$ cat src/rtl/serial_tx_pkg.sv
// rtl/serial_tx_pkg.sv - shared state encoding and line levels for the serial transmitter
package serial_tx_pkg;

   typedef enum logic [2:0] {IDLE, START, DATA, PARITY, STOP} tx_state_t;

   localparam logic LINE_IDLE = 1'b1;
   localparam logic START_BIT = 1'b0;

endpackage

$ cat src/rtl/bit_timer.sv
// rtl/bit_timer.sv - free-running bit-period counter with a one-cycle wrap tick
module bit_timer #(
   parameter int CLKS_PER_BIT = 4
) (
   input  logic clk,
   input  logic rst_b,
   input  logic clr,
   output logic wrap
);

   localparam int W = (CLKS_PER_BIT > 1) ? $clog2(CLKS_PER_BIT) : 1;
   localparam logic [W-1:0] LAST = W'(CLKS_PER_BIT - 1);

   logic [W-1:0] cnt;

   assign wrap = !clr && (cnt == LAST);

   always_ff @(posedge clk or negedge rst_b) begin
      if (!rst_b)
         cnt <= '0;
      else if (clr || wrap)
         cnt <= '0;
      else
         cnt <= cnt + 1'b1;
   end

endmodule

$ cat src/rtl/serial_bit_tx.sv
// rtl/serial_bit_tx.sv - framed parallel-to-serial transmitter (start, LSB-first data, parity, stop)
module serial_bit_tx
   import serial_tx_pkg::*;
#(
   parameter int DATA_W       = 8,
   parameter int CLKS_PER_BIT = 4,
   parameter int PARITY_EN    = 1,
   parameter int PARITY_ODD   = 0,
   parameter int STOP_BITS    = 1
) (
   input  logic              clk,
   input  logic              rst_b,
   input  logic [DATA_W-1:0] tx_data,
   input  logic              tx_valid,
   output logic              tx_ready,
   output logic              tx_line,
   output logic              busy,
   output logic              done
);

   localparam int IW = (DATA_W > 1) ? $clog2(DATA_W) : 1;
   localparam logic [IW-1:0] BIT_LAST  = IW'(DATA_W - 1);
   localparam logic          STOP_LAST = 1'(STOP_BITS - 1);

   tx_state_t         state, state_next;
   logic              wrap;
   logic              accept;
   logic              last_stop;
   logic [DATA_W-1:0] shreg, shreg_next;
   logic              parity_q, parity_next;
   logic              line_next;
   logic [IW-1:0]     bit_idx;
   logic              stop_idx;

   bit_timer #(.CLKS_PER_BIT(CLKS_PER_BIT)) u_timer (
      .clk   (clk),
      .rst_b (rst_b),
      .clr   (state == IDLE),
      .wrap  (wrap)
   );

   assign last_stop = (state == STOP) && wrap && (stop_idx == STOP_LAST);
   assign accept    = tx_valid && tx_ready;

   always_ff @(posedge clk or negedge rst_b) begin
      if (!rst_b)
         state <= IDLE;
      else
         state <= state_next;
   end

   always_comb begin
      state_next = state;
      case (state)
         IDLE:    if (accept) state_next = START;
         START:   if (wrap) state_next = DATA;
         DATA:    if (wrap && bit_idx == BIT_LAST)
                     state_next = (PARITY_EN != 0) ? PARITY : STOP;
         PARITY:  if (wrap) state_next = STOP;
         STOP:    if (last_stop) state_next = accept ? START : IDLE;
         default: state_next = IDLE;
      endcase
   end

   // Ready in the final stop cycle lets the next frame start with no idle gap.
   always_comb begin
      tx_ready = rst_b && ((state == IDLE) || last_stop);
      busy     = (state != IDLE);
      done     = last_stop;
   end

   // The line is registered from the next state so it changes on the same edge as the FSM.
   always_comb begin
      shreg_next  = shreg;
      parity_next = parity_q;
      if (accept) begin
         shreg_next  = tx_data;
         parity_next = (^tx_data) ^ 1'(PARITY_ODD);
      end else if (state == DATA && wrap) begin
         shreg_next = shreg >> 1;
      end
      case (state_next)
         START:   line_next = START_BIT;
         DATA:    line_next = shreg_next[0];
         PARITY:  line_next = parity_next;
         default: line_next = LINE_IDLE;
      endcase
   end

   always_ff @(posedge clk or negedge rst_b) begin
      if (!rst_b) begin
         shreg    <= '0;
         parity_q <= 1'b0;
         tx_line  <= LINE_IDLE;
         bit_idx  <= '0;
         stop_idx <= 1'b0;
      end else begin
         shreg    <= shreg_next;
         parity_q <= parity_next;
         tx_line  <= line_next;
         if (state_next != state)
            bit_idx <= '0;
         else if (state == DATA && wrap)
            bit_idx <= bit_idx + 1'b1;
         if (state_next != state)
            stop_idx <= 1'b0;
         else if (state == STOP && wrap)
            stop_idx <= stop_idx + 1'b1;
      end
   end

endmodule

$ cat config.mk
export PLATFORM = asap7
export DESIGN_NAME = serial_bit_tx
export DESIGN_NICKNAME = d
export VERILOG_FILES = /design/src/rtl/serial_tx_pkg.sv /design/src/rtl/bit_timer.sv /design/src/rtl/serial_bit_tx.sv
export SDC_FILE = /design/constraint.sdc
export NUM_CORES = 1
export LEC_CHECK = 0
export BUFFER_PORTS_ARGS = -buffer_cell BUFx4_ASAP7_75t_R
export CORE_UTILIZATION = 50
export CORNER = TC
export DETAILED_ROUTE_END_ITERATION = 7
export PLACE_DENSITY = 0.82
export SKIP_CTS_REPAIR_TIMING = 1
export SYNTH_ARGS = -nofsm -noshare
export SYNTH_HDL_FRONTEND = slang
export SYNTH_SLANG_ARGS = --single-unit
$ cat constraint.sdc
# times in ps, capacitances in fF
create_clock -name clk -period 299 [get_ports clk]
set_input_delay 74.75 -clock clk [delete_from_list [all_inputs] [get_ports clk]]
set_output_delay 74.75 -clock clk [all_outputs]
set_load 5 [all_outputs]
==> results_dict.tcl <==
set metrics [dict create \
    status "finished with violations" \
    violations "setup timing" \
    final_layout_size_suffix_gt1_share_pct 41.56 \
    drt-m2-wl_um 99 \
    avgSynthCellArea_um2 0.1512 \
    fin_hold_ws_ps 50.20 \
    endpoint "tx_ready" \
    cts.clk_slew.worst_paths_ps 33 \
    finalWirelength_um 297 \
    gp_congestion 0.4859 \
    p_per_area_nw_per_um2 9641 \
    synth_area_leaders "DFFASRHQNx1 45%, XNOR2x2 7.0%, AO221x1 5.5%" \
    start_util_pct 52.84 \
    numPortBuffers 14 \
    total_power_mw 0.2017 \
    worst_setup_path_start_kind "flop" \
    timing.critical_path.fanout_max 4 \
    max_stage_delay_ps 73 \
    peakVddDrop_uv 5934 \
    hp-class "in -> async" \
    hold_viol_final 0 \
    synth_seq_cells 19 \
    wl_per_cell_um 1.531 \
    cts_tree "built" \
    die_h_um 7.660 \
    synth_cell_types 28 \
    relSlewSlack_pct 81.69 \
    die-area_um2 58.68 \
    cts_htree_levels 1 \
    dieWidth_um 7.660 \
    rows 20 \
    synth_top_area_share_pct 44.95 \
    dp_worst_setup_slack_ps 18.60 \
    critPathKind "reg -> out" \
    clock_path_buffers 2 \
    grt_start_max_net_pins 20 \
    syn_area_um2 16.02 \
    ys_warn_count 1 \
    cp.required_ps 224 \
    crit_path_start "state[0]" \
    grt_usage_pct 5.754 \
    r2r_end "bit_idx[1]" \
    num_antenna_cells 0 \
    period_minus_slack_ps 308.9 \
    dr.pass1.iters 3 \
    r2r_slack_ps -3 \
    setup_tns_ps -12.44 \
    core_um2 30.33 \
    crit_family "flip-flops" \
    numCtsBuffers 3 \
    reg2reg_depth 7 \
    grt_pass1_wl_um 440 \
    crit_arrival_ps 234 \
    setup_viol_count_final 2 \
    route.m4.wl_um 28 \
    fmax_mhz 3237 \
    critPathCaptureType "output port" \
    rsz0062_at_grt "true" \
    async_flop_share_pct 100.0 \
    clk_latency_ps 46 \
    clockRootBuffer "BUFx2" \
    syn-instance-count 106 \
    num-nets-final 166 \
    dpl.hpwl_um 204.6 \
    synth_flop_cell "DFFASRHQNx1" \
    crit_cells 4 \
    reg2reg_from "state[0]" \
    clock_skew_ps 4.739 \
    grt_remaining_overflow 0 \
    yosys.area.top_type "DFFASRHQNx1" \
    first_global_vias 1083 \
    drc 0 \
    p_leak_nw 15.30 \
    drv_slew 0 \
    crit_chain "AND2x2, AND4x1, OA21x2, BUFx6f" \
    critPathBufInv 1 \
    m3WireLength_um 157 \
    postRouteAntennaNets 0 \
    vias 1149 \
    cpMaxStageDelayCell "DFFASRHQNx1" \
    ios 15 \
    viasPerCell 5.923 \
    drt_iter0_drc 35 \
    syn2layout_area_growth_pct 30.58 \
    seq_area_frac_synth_pct 44.95 \
    fin_ws_ps -9.902 \
    cap_violations 0 \
    cts.sinks 19 \
    min_period_over_period_pct 103.3 \
    worst_pin_slew_ps 58.59 \
]
area by class of cell:
cell class / instances / area (um2)
Fill cell: 138 / 9.404
Tap cell: 40 / 1.166
Multi-Input combinational cell: 66 / 7.757
Clock buffer: 4 / 0.2916
Tie cell: 19 / 0.8311
Sequential cell: 19 / 7.203
Timing Repair Buffer: 31 / 3.003
Inverter: 15 / 0.6707
cell usage after synthesis (2+ instances only):
library cell and count:
DFFASRHQNx1 19, INVx1 14, NOR2x1 9, XNOR2x2 7, AO221x1 6, AND4x1 5
AND2x2 4, OA21x2 4, XOR2x2 4, AO32x1 3, NAND2x1 3, OAI21x1 3
OR3x1 3, AND2x4 2, AND3x1 2, AO21x1 2, BUFx3 2, BUFx6f 2
OR2x2 2, OR5x1 2
worst min-delay path by stage:
| stage | start | to | depth (start not counted) |
|---|---|---|---|
| 5_1_grt | rst_b | u_timer.cnt[1] | 2 |
| 4_1_cts | rst_b | u_timer.cnt[1] | 2 |
| 3_5_place_dp | shreg[1] | shreg[1] | 2 |
| 6_report | rst_b | u_timer.cnt[1] | 2 |
| 2_1_floorplan | rst_b | tx_line | 0 |
| 3_3_place_gp | shreg[1] | shreg[1] | 2 |
sequential cells by signal, summed over array words and instances (netlist names):
signal       cells
tx_line          1
parity_q         1
u_timer.cnt      2
shreg            8
stop_idx         1
state            3
bit_idx          3
where the power goes:
group	internal, mW	switching [mW]
Sequential	0.0697	0.00750
Clock	0.0137	0.0225
Combinational	0.0485	0.0399
worst reg2reg max path, stage by stage, from the launching register on:
cell,delay [ps]
DFFASRHQNx1,75
BUFx3,31
BUFx3,21
AND4x1,22
AO32x1,41
AOI21x1,31
OA211x2,38
AND3x2,30
metal layers:
| layer | global-route usage (%) | part of all wire, % | vias to the layer above |
|---|---|---|---|
| M1 | - | - | 437 |
| M5 | 1.948 | 3.4 | 0 |
| M6 | 0 | 0 | 0 |
| M3 | 12.06 | 53 | 78 |
| M4 | 2.049 | 9.4 | 14 |
| M7 | 0 | 0 | - |
| M2 | 12.02 | 33 | 620 |
kinds of logic (layout without fill, tap and decap cells):
group / after synthesis / in the layout / share of synthesized area [%]
and+or+nand+nor: 35 / 35 / 21.29
other: 1 / 19 / 0.2730
DFF: 19 / 19 / 44.95
xor gates and xnor gates: 11 / 11 / 11.01
buffers and inverters: 20 / 50 / 7.552
AOI/OAI and AO/OA: 20 / 20 / 14.92
cells in the final DEF (no fill, tap or decap), drive strengths merged:
| cell | count |
|---|---|
| NOR2 | 9 |
| NAND2 | 3 |
| XNOR2 | 7 |
| XOR2 | 4 |
| OR3 | 3 |
| INV | 15 |
| OA211 | 1 |
| AND2 | 6 |
| OR2 | 2 |
| OAI21 | 3 |
| AOI21 | 1 |
| DFFASRHQN | 19 |
| AND4 | 5 |
| OR5 | 2 |
| OA21 | 4 |
| TIEHI | 19 |
| NAND3 | 1 |
| AO32 | 3 |
| AND3 | 3 |
| AO221 | 6 |
| AO21 | 2 |
| BUF | 35 |
| OR4 | 1 |
stage by stage:
stage | utilization, % | std cells | instance area, um2
3_5_place_dp | 63.94 | 179 | 19.39
5_1_grt | 68.99 | 194 | 20.92
4_1_cts | 64.90 | 183 | 19.68
2_1_floorplan | - | 124 | 16.81
6_report | 68.99 | 194 | 20.92
3_3_place_gp | 63.94 | 179 | 19.39
No activity file was read; power rests on OpenSTA's default activity.
